**src/rtl/radix2_divider.sv**
```systemverilog
// Radix-2 restoring divider: 32-bit signed/unsigned divide, one quotient bit per cycle.
// result = {remainder, quotient}; done is high whenever the block is idle.
module radix2_divider #(
   parameter logic [31:0] DIVZERO_Q = 32'hFFFF_FFFF
) (
   input  logic        clk,
   input  logic        rst,
   input  logic [1:0]  div_op,
   input  logic [31:0] dividend,
   input  logic [31:0] divisor,
   output logic [63:0] result,
   output logic        done
);

   localparam int unsigned W  = 32;
   localparam int unsigned CW = 5;

   localparam logic [1:0] OP_SIGNED   = 2'b10;
   localparam logic [1:0] OP_UNSIGNED = 2'b01;

   typedef enum logic [1:0] {
      IDLE = 2'd0,
      BUSY = 2'd1,
      FIX  = 2'd2
   } state_t;

   state_t          state, state_nxt;
   logic            start_c;
   logic            is_signed_c;

   logic [CW-1:0]   cnt;
   logic [W:0]      rem;        // 33-bit partial remainder
   logic [W-1:0]    quo;        // dividend magnitude shifting out, quotient shifting in
   logic [W-1:0]    dsor;       // divisor magnitude
   logic [W-1:0]    orig_dvd;   // raw dividend, returned as remainder on divide-by-zero
   logic            neg_q;
   logic            neg_r;
   logic            div_zero;

   logic [W+1:0]    shift_c;
   logic [W:0]      diff_c;
   logic            ge_c;
   logic [W-1:0]    dvd_mag_c;
   logic [W-1:0]    dsr_mag_c;
   logic [W-1:0]    q_fix_c;
   logic [W-1:0]    r_fix_c;

   // State register; reset wins over any simultaneous request
   always_ff @(posedge clk) begin
      if (rst) state <= IDLE;
      else     state <= state_nxt;
   end

   // Next-state logic and capture strobe
   always_comb begin
      state_nxt   = state;
      start_c     = 1'b0;
      is_signed_c = (div_op == OP_SIGNED);
      case (state)
         IDLE: begin
            if ((div_op == OP_SIGNED) || (div_op == OP_UNSIGNED)) begin
               start_c   = 1'b1;
               state_nxt = BUSY;
            end
         end
         BUSY: begin
            if (cnt == CW'(W - 1)) state_nxt = FIX;
         end
         FIX: begin
            state_nxt = IDLE;
         end
         default: begin
            state_nxt = IDLE;
         end
      endcase
   end

   // Operand magnitudes; the most negative value maps onto itself
   always_comb begin
      dvd_mag_c = (is_signed_c && dividend[W-1]) ? W'(-dividend) : dividend;
      dsr_mag_c = (is_signed_c && divisor[W-1])  ? W'(-divisor)  : divisor;
   end

   // One restoring shift-subtract step
   always_comb begin
      shift_c = {rem, quo[W-1]};
      ge_c    = (shift_c >= (W+2)'(dsor));
      diff_c  = shift_c[W:0] - (W+1)'(dsor);
   end

   // Sign correction and divide-by-zero override applied in FIX
   always_comb begin
      q_fix_c = neg_q ? W'(-quo) : quo;
      r_fix_c = neg_r ? W'(-rem[W-1:0]) : rem[W-1:0];
      if (div_zero) begin
         q_fix_c = DIVZERO_Q;
         r_fix_c = orig_dvd;
      end
   end

   // Datapath, iteration counter and registered outputs
   always_ff @(posedge clk) begin
      if (rst) begin
         cnt      <= '0;
         rem      <= '0;
         quo      <= '0;
         dsor     <= '0;
         orig_dvd <= '0;
         neg_q    <= 1'b0;
         neg_r    <= 1'b0;
         div_zero <= 1'b0;
         result   <= '0;
         done     <= 1'b1;
      end else begin
         case (state)
            IDLE: begin
               if (start_c) begin
                  cnt      <= '0;
                  rem      <= '0;
                  quo      <= dvd_mag_c;
                  dsor     <= dsr_mag_c;
                  orig_dvd <= dividend;
                  neg_q    <= is_signed_c && (dividend[W-1] ^ divisor[W-1]);
                  neg_r    <= is_signed_c && dividend[W-1];
                  div_zero <= (divisor == '0);
                  done     <= 1'b0;
               end
            end
            BUSY: begin
               rem <= ge_c ? diff_c : shift_c[W:0];
               quo <= {quo[W-2:0], ge_c};
               cnt <= cnt + CW'(1);
            end
            FIX: begin
               result <= {r_fix_c, q_fix_c};
               done   <= 1'b1;
            end
            default: begin
               done <= 1'b1;
            end
         endcase
      end
   end

endmodule

```
**config.mk**
```make
export PLATFORM = asap7
export DESIGN_NAME = radix2_divider
export DESIGN_NICKNAME = d
export VERILOG_FILES = /design/src/rtl/radix2_divider.sv
export SDC_FILE = /design/constraint.sdc
export NUM_CORES = 1
export LEC_CHECK = 0
export ABC_AREA = 1
export BUFFER_PORTS_ARGS = -buffer_cell BUFx2_ASAP7_75t_R
export CORE_MARGIN = 2.5
export CORE_UTILIZATION = 51
export CORNER = WC
export CTS_BUF_LIST = BUFx4_ASAP7_75t_R BUFx8_ASAP7_75t_R BUFx16f_ASAP7_75t_R
export DETAILED_ROUTE_END_ITERATION = 7
export PLACE_DENSITY = 0.71
export SKIP_LAST_GASP = 1
export SYNTH_ARGS = -nofsm -noshare
export SYNTH_HDL_FRONTEND = slang
export SYNTH_SLANG_ARGS = --single-unit
```
**constraint.sdc**
```tcl
# times in ps, capacitances in fF
create_clock -name clk -period 1050 [get_ports clk]
set_clock_uncertainty 15 [all_clocks]
set_input_delay 105 -clock clk [delete_from_list [all_inputs] [get_ports clk]]
set_output_delay 105 -clock clk [all_outputs]
set_load 0.5 [all_outputs]
```
# Yosys cells after proc, flatten, opt, wreduce, memory -nomap -nowiden
# Index checks and enable logic that the tools add are counted.
# totals
ff_bits	204
inputBits	68
out_inout_bits	65
# classes
n_addsub	6
n_lt_le_gt_ge	1
eq_ne	8
muxes	20
bitwise_logic	2
reduce_logical	11
# op_table
operator	n
$mux W32	7
$neg A32 Y32	4
$mux W33	2
$pmux W33 S2	1
$pmux W32 S2	1
$ge A34 B32 Y1	1
$sub A33 B32 Y33	1
$logic_not A32 Y1	1
$pmux W5 S2	1
$reduce_and A2 Y1	4
$ne A2 B2 Y1 const B	3
$add A5 B1 Y5 const B	1
$eq A5 B5 Y1 const B	1
$mux W5	1
$eq A2 B1 Y1 const B	2
$eq A2 B2 Y1 const B	2
$mux W2	2
$pmux W2 S2	1
$logic_and A1 B1 Y1	3
$mux W1	3
$logic_not A2 Y1	1
$pmux W1 S2	1
$reduce_bool A2 Y1	1
$logic_or A1 B1 Y1	1
2 further kinds	2

# Logic depth before layout (Yosys ltp)
# Gate-level depths: netlist (run 1).
# depth
depth_word	6
mapped_depth	13
depth_no_buf	13

# Worst setup path after synthesis (run 1)
# OpenSTA, ideal clock, no wires.
# synth_path
path_type	flip-flop to flip-flop
start	register quo[31]
end	register rem[13]
setup_ps	29.9
arrival_time_ps	520.4
slack_ps	484.7
path_stages_with_launch	13
n_path_buf	1
period_less_slack_ps	565.3
path_cell_list	DFFHQNx1 > INVx1 > NOR2x1 > FAx1 > NAND3x1 > AOI21x1 > OAI21x1 > AOI21x1 > NOR2x2 > BUFx12f > AND2x4 > OAI21x1 > AOI21x1
# synth_between
elab_chain_len	3
elab_cells_between_ends	4
cone_classes	1 x add/sub; 1 x order compare; 2 x mux
# synth_lines
element	line_no	rtl
from (decl)	33	logic [W-1:0] quo;
from (signal assigned)	120	quo <= dvd_mag_c;
from (signal assigned)	131	quo <= {quo[W-2:0], ge_c};
$sub A33 B32 Y33 / $ge A34 B32 Y1 (equally long branches)	88, 87	
$mux W33 *	130	rem <= ge_c ? diff_c : shift_c[W:0];
$pmux W33 S2 *	115	case (state)
to (signal assigned)	130	
to (decl)	32	logic [W:0] rem;
# Mark *: on every way between the ends. The rest lies on a longest branch, timed or not.
# A chain may end at the register's enable or synchronous reset.

# Worst setup path in the final report (run 1)
# layout_path
start	register quo[31]
end	register rem[27]
# The elaborated chain is that of the path after synthesis.

==> impl_metrics.tcl, run 1 <==
set metrics [dict create \
    initial_core_util 0.517 \
    min_period_ps 766 \
    synth_top_cell_area_share 0.257 \
    vdd_drop_max_uv 2820 \
    wl_um 5330 \
    m4_length_um 413 \
    clockRootBuffer "BUFx4" \
    cts_tree "built" \
    drc_errors 0 \
    fin_nets 2165 \
    pin_count 133 \
    port_buffers 132 \
    required_ps 1158 \
    antenna_left 0 \
    crit_arrival_ps 874 \
    setup_slack_ps 284 \
    first_pass_iters 4 \
    fillers 2485 \
    crit_buf_inv 3 \
    cts_buffer_depth 3 \
    reg2regPathDepth 13 \
    wire_per_inst_um 2.34 \
    drt_iter0_drc 258 \
    r2r-end "rem[27]" \
    core_um2 447 \
    die_h_um 26.3 \
    power_frac_seq 0.232 \
    fin_util 0.557 \
    htreeDepth 1 \
    worst_path_largest_cell_delay_ps 119 \
    intPower_mw 0.599 \
    slew_violations 0 \
    critPathCapture "rem[27]" \
    vias_per_cell 7.31 \
    maxCapViolCount 0 \
    finalWeightedCongestion 0.584 \
    cpMaxStageDelayCell "BUFx5" \
    ys_warn_count 1 \
    insertion_delay_ps 155 \
    fin_crit_sh 0.730 \
    synth_area_leaders "DFFHQNx1 26%, AOI21x1 11%, XOR2x2 8.1%" \
    m3WireLength_um 2620 \
    grt_pass1_wl_um 8200 \
    ys_async_sr_fraction 0 \
    cp_max_fo 42 \
    end_kind "flop" \
    power.leakage_nw 3130 \
    timing.rr.start "quo[31]" \
    path_common_cell "AOI21x1" \
    syn_to_final_growth_pct 7.79 \
    grt_usage 0.0897 \
    vias 16600 \
    clkSinkCount 204 \
    rows 78 \
    synth_common_cells "272 x INVx1, 213 x AOI21x1, 204 x DFFHQNx1" \
    drt-m2-wl_um 2130 \
    status "finished clean" \
    max_slew_margin 0.106 \
    numCtsBuffers 27 \
    post-place-ws_ps 297 \
    swShare 0.446 \
    hold_violations 0 \
    drive_above_1_share 0.321 \
    synth_seq_cells 204 \
    ys_seq_area_frac 0.257 \
    synthCells 1972 \
    n_antenna_cell 0 \
    netlist_area_um2 231 \
    cts_hold_buf 48 \
    avgSynthCellArea_um2 0.117 \
    p_comb_frac 0.613 \
    clkTransAtPathRegs_ps 24 \
    cp_top_family "buffers and inverters" \
    setup_viol 0 \
    ctsResizeCount 0 \
    syn_nets 2041 \
    path_depth 13 \
    yosysMostFrequentCell "INVx1" \
    crit_start "quo[31]" \
    grt_pass1_vias 15300 \
    die_w_um 26.3 \
    grt_max_degree 78 \
    critPathLaunchType "flop" \
    cp_cell_sequence "INVx1 > NOR2x1 > FAx1 > NAND3x1 > AOI21x1 > OAI21x1 > AOI21x1 > NOR2x2 > BUFx5 > INVx1 > OAI21x1 > NAND2x1 > AOI21x1" \
    synth_top_flop_cell "DFFHQNx1" \
    hpwl_um 4110 \
    p_per_area_mw_per_mm2 4360 \
    finalSetupTns_ps 0 \
    dieArea_um2 691 \
    cts_setup_buffers 0 \
    p_switching_mw 0.484 \
    rsz0062_at_grt "no" \
    r2r_slack_ps 284 \
    pwr-share-clk 0.155 \
    ys_types 40 \
    grt_remaining_overflow 0 \
    hold_class "in -> reg" \
    fmax_ghz 1.30 \
    yosysTopAreaCell "DFFHQNx1" \
    tightest_slew_ps 286 \
    crit_type "reg -> reg" \
]
## per-layer routing
metal	share of wire	up-vias	track usage
M5	0.032	0	0.0190
M6	0	0	0
M7	0	-	0
M4	0.078	120	0.0191
M1	-	6671	-
M3	0.49	708	0.185
M2	0.40	9118	0.209
## registers in the layout, indices dropped and copies added (netlist names)
register and cells:
orig_dvd 32, done 1, rem 33, state 2
neg_r 1, dsor 32, div_zero 1, quo 32
result 64, neg_q 1, cnt 5
## worst reg2reg max path, delay by kind of cell (launching register included)
family                     cells  stage delay, ps
buffers and inverters          3             221
and+or+nand+nor                4             198
DFF                            1             107
AOI/OAI and AO/OA              5             139
adders and majority gates      1              59
## power groups by stage
| stage | registers, mW | clock network, mW | logic [mW] |
|---|---|---|---|
| after floorplan | 0.246 | 0 | 0.627 |
| after global placement | 0.257 | 0 | 0.655 |
| after detailed placement | 0.258 | 0 | 0.660 |
| after CTS | 0.252 | 0.169 | 0.664 |
| after global routing | 0.254 | 0.176 | 0.696 |
| final | 0.253 | 0.168 | 0.666 |
## final cells by class
type                       count  area (um2)  area share
clock buffer                  45        6.93      0.0278
clock inverter                 5       0.365     0.00146
inverter                     273        12.0      0.0484
multi-input combinational   1374         150       0.600
sequential                   204        59.5       0.239
tap                          156        4.55      0.0183
timing repair buffer         216        16.1      0.0647
## logic make-up after synthesis
logic type,share of synthesized area
AO/OA/AOI/OAI,0.334
AND/OR/NAND/NOR,0.208
buffers and inverters,0.0954
flip-flops,0.257
XOR/XNOR,0.103
adder cells (fa/ha/maj),0.00315
## worst min-delay path by stage
stage / start / to / depth (start not counted)
floorplan: result[10] / result[10] / 1
global placement: result[15] / result[15] / 1
detailed placement: result[15] / result[15] / 1
CTS: divisor[27] / dsor[27] / 4
global route: divisor[28] / dsor[28] / 4
finish: dividend[18] / orig_dvd[18] / 4
## placed cells by master, fill, tap and decap left out, drive strengths merged
cell type,instances
XOR2,117
OAI21,125
AOI211,3
AO21,202
NAND2,182
OR4,5
AOI22,5
AOI221,13
OR5,1
OA211,21
FA,1
NOR3,8
INV,278
AO32,1
AOI21,213
AND4,7
BUF,261
AND2,80
AND3,41
OR2,12
NOR2,140
MAJ,4
OAI22,2
OA21,128
OR3,16
AO221,1
XNOR2,31
NAND3,15
DFFHQN,204
## metrics by stage
stage	area, um2	instances	hold WS, ps	power, mW
2_1_floorplan	231	1972	67.6	0.874
3_3_place_gp	237	2161	71.1	0.913
3_5_place_dp	237	2161	71.3	0.918
4_1_cts	248	2259	1.55	1.08
5_1_grt	249	2273	0.509	1.13
6_report	249	2273	9.00	1.09
No activity file was read; power rests on OpenSTA's default activity.
==> run 2: changes to the inputs <==
- clock period: 1050 -> 740 ps (I/O delays scaled with it)
==> impl_metrics.tcl, run 2 (same netlist as run 1, synthesis figures left out) <==
set metrics [dict create \
    status "finished clean" \
    wire_per_inst_um 2.28 \
    grt_pass1_vias 15800 \
    clkTransAtPathRegs_ps 22 \
    cts_buffer_depth 3 \
    die_h_um 26.3 \
    fin_area_um2 256 \
    final_common_cell "BUFx2" \
    crit_type "reg -> reg" \
    final_cell_count_no_fill 2367 \
    grt_pass1_wl_um 8330 \
    hold-path-cell-count 5 \
    wl_um 5410 \
    finalWeightedCongestion 0.574 \
    hold_class "in -> reg" \
    drive_above_1_share 0.350 \
    clkSinkCount 204 \
    grt_usage 0.0908 \
    cp_top_family "simple AND/OR/NAND/NOR gates" \
    grt_max_degree 79 \
    first_pass_iters 4 \
    end_kind "flop" \
    min_period_ps 675 \
    core_um2 447 \
    grt_remaining_overflow 0 \
    n_antenna_cell 0 \
    cts_tree "built" \
    final_cell_mix "303 x BUFx2, 268 x INVx1, 213 x AOI21x1, 203 x DFFHQNx1, 201 x AO21x1" \
    timing.rr.start "quo[31]" \
    p_per_area_mw_per_mm2 6060 \
    cp_max_fo 20 \
    reg2regPathDepth 12 \
    dp_cells 2171 \
    min_to "dsor[18]" \
    insertion_delay_ps 150 \
    syn_to_final_growth_pct 10.8 \
    path_common_cell "AOI21x1" \
    worst_path_largest_cell_delay_ps 106 \
    tightest_slew_ps 290 \
    crit_buf_inv 2 \
    rows 78 \
    critPathLaunchType "flop" \
    hpwl_um 4160 \
    fin_nets 2265 \
    r2r_slack_ps 65 \
    pin_count 133 \
    required_ps 840 \
    finalSetupTns_ps 0 \
    htreeDepth 1 \
    vdd_drop_max_uv 3720 \
    numCtsBuffers 28 \
    placed_area_um2 238 \
    fillers 2442 \
    r2r-end "rem[13]" \
    cp_cell_sequence "INVx1 > NOR2x1 > FAx1 > NAND3x1 > AOI21x1 > OAI21x1 > AOI21x1 > NOR2x2 > BUFx3 > AND2x4 > OAI21x1 > AOI21x1" \
    drt_iter0_drc 321 \
    crit_arrival_ps 776 \
    fin_crit_sh 0.913 \
    cts_hold_buf 140 \
    rsz0062_at_grt "no" \
    crit_start "quo[31]" \
    largest-register "result" \
    port_buffers 132 \
    min-delay-start "divisor[18]" \
    vias_per_cell 7.27 \
    slew_violations 0 \
    cts_setup_buffers 0 \
    initial_core_util 0.517 \
    dieArea_um2 691 \
    antenna_left 0 \
    cpMaxStageDelayCell "DFFHQNx1" \
    clockRootBuffer "BUFx4" \
    maxCapViolCount 0 \
    hold_violations 0 \
    vias 17200 \
    ctsResizeCount 0 \
    die_w_um 26.3 \
    max_slew_margin 0.0938 \
    fmax_ghz 1.48 \
    largest_reg_flops 64 \
    top_regs "result x64, rem x33" \
    setup_viol 0 \
    drc_errors 0 \
    power.leakage_nw 3230 \
]
## run 2: cell types whose count changed in the layout (fill, tap and decap cells not counted), moves of 2 or more
cell,change
BUFx4,-5
INVx2,-2
BUFx8,+2
BUFx5,+2
BUFx2,+95
BUFx6f,+2
## run 2: worst max path at each step
stage	endpoint	slack [ps]	cells after the start
floorplan	rem[13]	175	12
global placement	rem[11]	84	12
detailed placement	rem[12]	73	12
CTS	rem[31]	64	12
global route	rem[31]	34	12
finish	rem[13]	65	12
## run 2: per-layer routing
metal / share of wire / global-route usage / up-vias / wire [um]
M4: 0.087 / 0.0171 / 126 / 468
M1: - / - / 6866 / -
M3: 0.50 / 0.191 / 827 / 2690
M5: 0.028 / 0.0184 / 0 / 149
M2: 0.39 / 0.211 / 9398 / 2100
M6: 0 / 0 / 0 / 0
M7: 0 / 0 / - / 0
## run 2: metrics by stage
stage               hold WS, ps  power, mW  setup slack (ps)  utilization
floorplan                  65.8       1.24               175            -
global placement           70.9       1.31              83.6        0.533
detailed placement         70.1       1.32              72.9        0.533
CTS                        1.75       1.55              63.6        0.571
global route              0.474       1.61              34.3        0.573
finish                     10.4       1.55              64.6        0.573
## run 2: layout make-up
class,instances,area (um2),share of cell area
Multi-Input combinational cell,1374,150,0.584
Sequential cell,204,59.5,0.232
Timing Repair Buffer,315,23.6,0.0921
Inverter,273,12.0,0.0470
Clock buffer,41,6.44,0.0252
Tap cell,156,4.55,0.0178
Clock inverter,4,0.306,0.00120
## run 2: power by group
group	switching (mW)	total [mW]	internal [mW]
logic	0.552	0.971	0.417
clock network	0.0951	0.226	0.131
registers	0.0433	0.355	0.311
## run 2: tightest hold or removal path, delay by kind of cell
family          cells  cell delay (ps)
xor+xnor            1               37
buf+inv             3               70
compound gates      1               13
==> run 3: changes to the inputs <==
- CORE_ASPECT_RATIO: unset -> 1.75
==> impl_metrics.tcl, run 3 (same netlist as run 1, synthesis figures left out) <==
set metrics [dict create \
    final_common_cell "INVx1" \
    vias_per_cell 7.20 \
    dp_cells 2219 \
    max_slew_margin 0.186 \
    syn_to_final_growth_pct 6.65 \
    placed_area_um2 240 \
    grt_max_degree 99 \
    status "finished clean" \
    rows 103 \
    r2r_slack_ps 80 \
    hold_violations 0 \
    end_kind "flop" \
    drc_errors 0 \
    cts_tree "built" \
    dieArea_um2 699 \
    hold_slack_ps 0.315 \
    grt_remaining_overflow 0 \
    cp_max_fo 18 \
    min_period_ps 660 \
    setup_viol 0 \
    setup_slack_ps 80.4 \
    cp_top_family "compound AO/OA/AOI/OAI gates" \
    worst_path_largest_cell_delay_ps 114 \
    vdd_drop_max_uv 3180 \
    grt_pass1_wl_um 8410 \
    cts_setup_buffers 0 \
    top_regs "result x64, rem x33" \
    rsz0062_at_grt "no" \
    initial_core_util 0.518 \
    fmax_ghz 1.52 \
    wire_per_inst_um 2.44 \
    die_h_um 33.2 \
    vias 16300 \
    numCtsBuffers 13 \
    tightest_slew_ps 260 \
    hold_class "in -> reg" \
    maxCapViolCount 0 \
    core_um2 446 \
    die_w_um 21.1 \
    post-place-ws_ps 94.1 \
    power_mw 1.52 \
    final_cell_mix "267 x INVx1, 213 x AOI21x1, 202 x DFFHQNx1, 201 x AO21x1, 179 x NAND2x1" \
    finalSetupTns_ps 0 \
    cts_buffer_depth 3 \
    n_antenna_cell 0 \
    insertion_delay_ps 117 \
    wl_um 5530 \
    critPathLaunchType "flop" \
    clockRootBuffer "BUFx8" \
    largest_reg_flops 64 \
    htreeDepth 1 \
    grt_usage 0.0925 \
    cp_cell_sequence "INVx1 > AND2x2 > INVx1 > OAI21x1 > AOI21x1 > OAI21x1 > AOI21x1 > AOI21x1 > NOR2x2 > BUFx6f > AND2x2 > OAI21x1 > AOI21x1" \
    fin_crit_sh 0.891 \
    hpwl_um 4480 \
    crit_arrival_ps 729 \
    finalWeightedCongestion 0.621 \
    fin_util 0.553 \
    final_cell_count_no_fill 2266 \
    drive_above_1_share 0.303 \
    grt_pass1_vias 15400 \
    clkSinkCount 204 \
    pin_count 133 \
    power.leakage_nw 3080 \
    required_ps 809 \
    ctsResizeCount 0 \
    largest-register "result" \
    first_pass_iters 4 \
    fin_area_um2 246 \
    fin_nets 2123 \
    p_per_area_mw_per_mm2 6160 \
    crit_buf_inv 3 \
    drt_iter0_drc 292 \
    clkTransAtPathRegs_ps 27 \
    port_buffers 132 \
    slew_violations 0 \
    antenna_left 0 \
    crit_type "reg -> reg" \
    cpMaxStageDelayCell "DFFHQNx1" \
    path_common_cell "AOI21x1" \
]
## run 3: changes by cell type in the layout (fill, tap and decap cells not counted), sizes merged
cell,change
CKINVDC,+1
BUF,-153
INV,+1
## run 3: layout make-up
type	instances	area, um2
clock buffers	15	4.23
clock inverters	6	0.787
fillers	2520	200
inverters	273	12.1
multi-input cells	1374	150
flip-flops and latches	204	59.5
well taps	206	6.01
repair buffers	188	14.3
## run 3: per-layer routing
metal  global-route usage  routed length, um
M6                      0                  0
M7                      0                  0
M5                 0.0206                164
M2                  0.172               1810
M4                 0.0164                348
M3                  0.229               3210
## run 3: what timing repair did
action / CTS / global route
setup endpoints to repair: 0 / 0
hold buffers: 26 / 0
hold endpoints to repair: 26 / 0
## run 3: worst register-to-register path, delay by kind of cell (launching register included)
family          cells  stage delay, ps
compound gates      7             187
flops               1             114
simple gates        3             172
buf+inv             3             141
## run 3: worst paths after layout
kind / startpoint / end / cells past startpoint
worst max register to register: rem[22] / rem[2] / 13
worst min register to register: result[3] / result[3] / 1
worst max-delay path: rem[22] / rem[2] / 13
worst min-delay path: dividend[26] / orig_dvd[26] / 3
## run 3: report_power, final
part	leakage, nW	switching [mW]	internal (mW)
registers	544	0.0436	0.311
logic	2430	0.559	0.409
clock network	100	0.0954	0.0976
total	3080	0.698	0.817
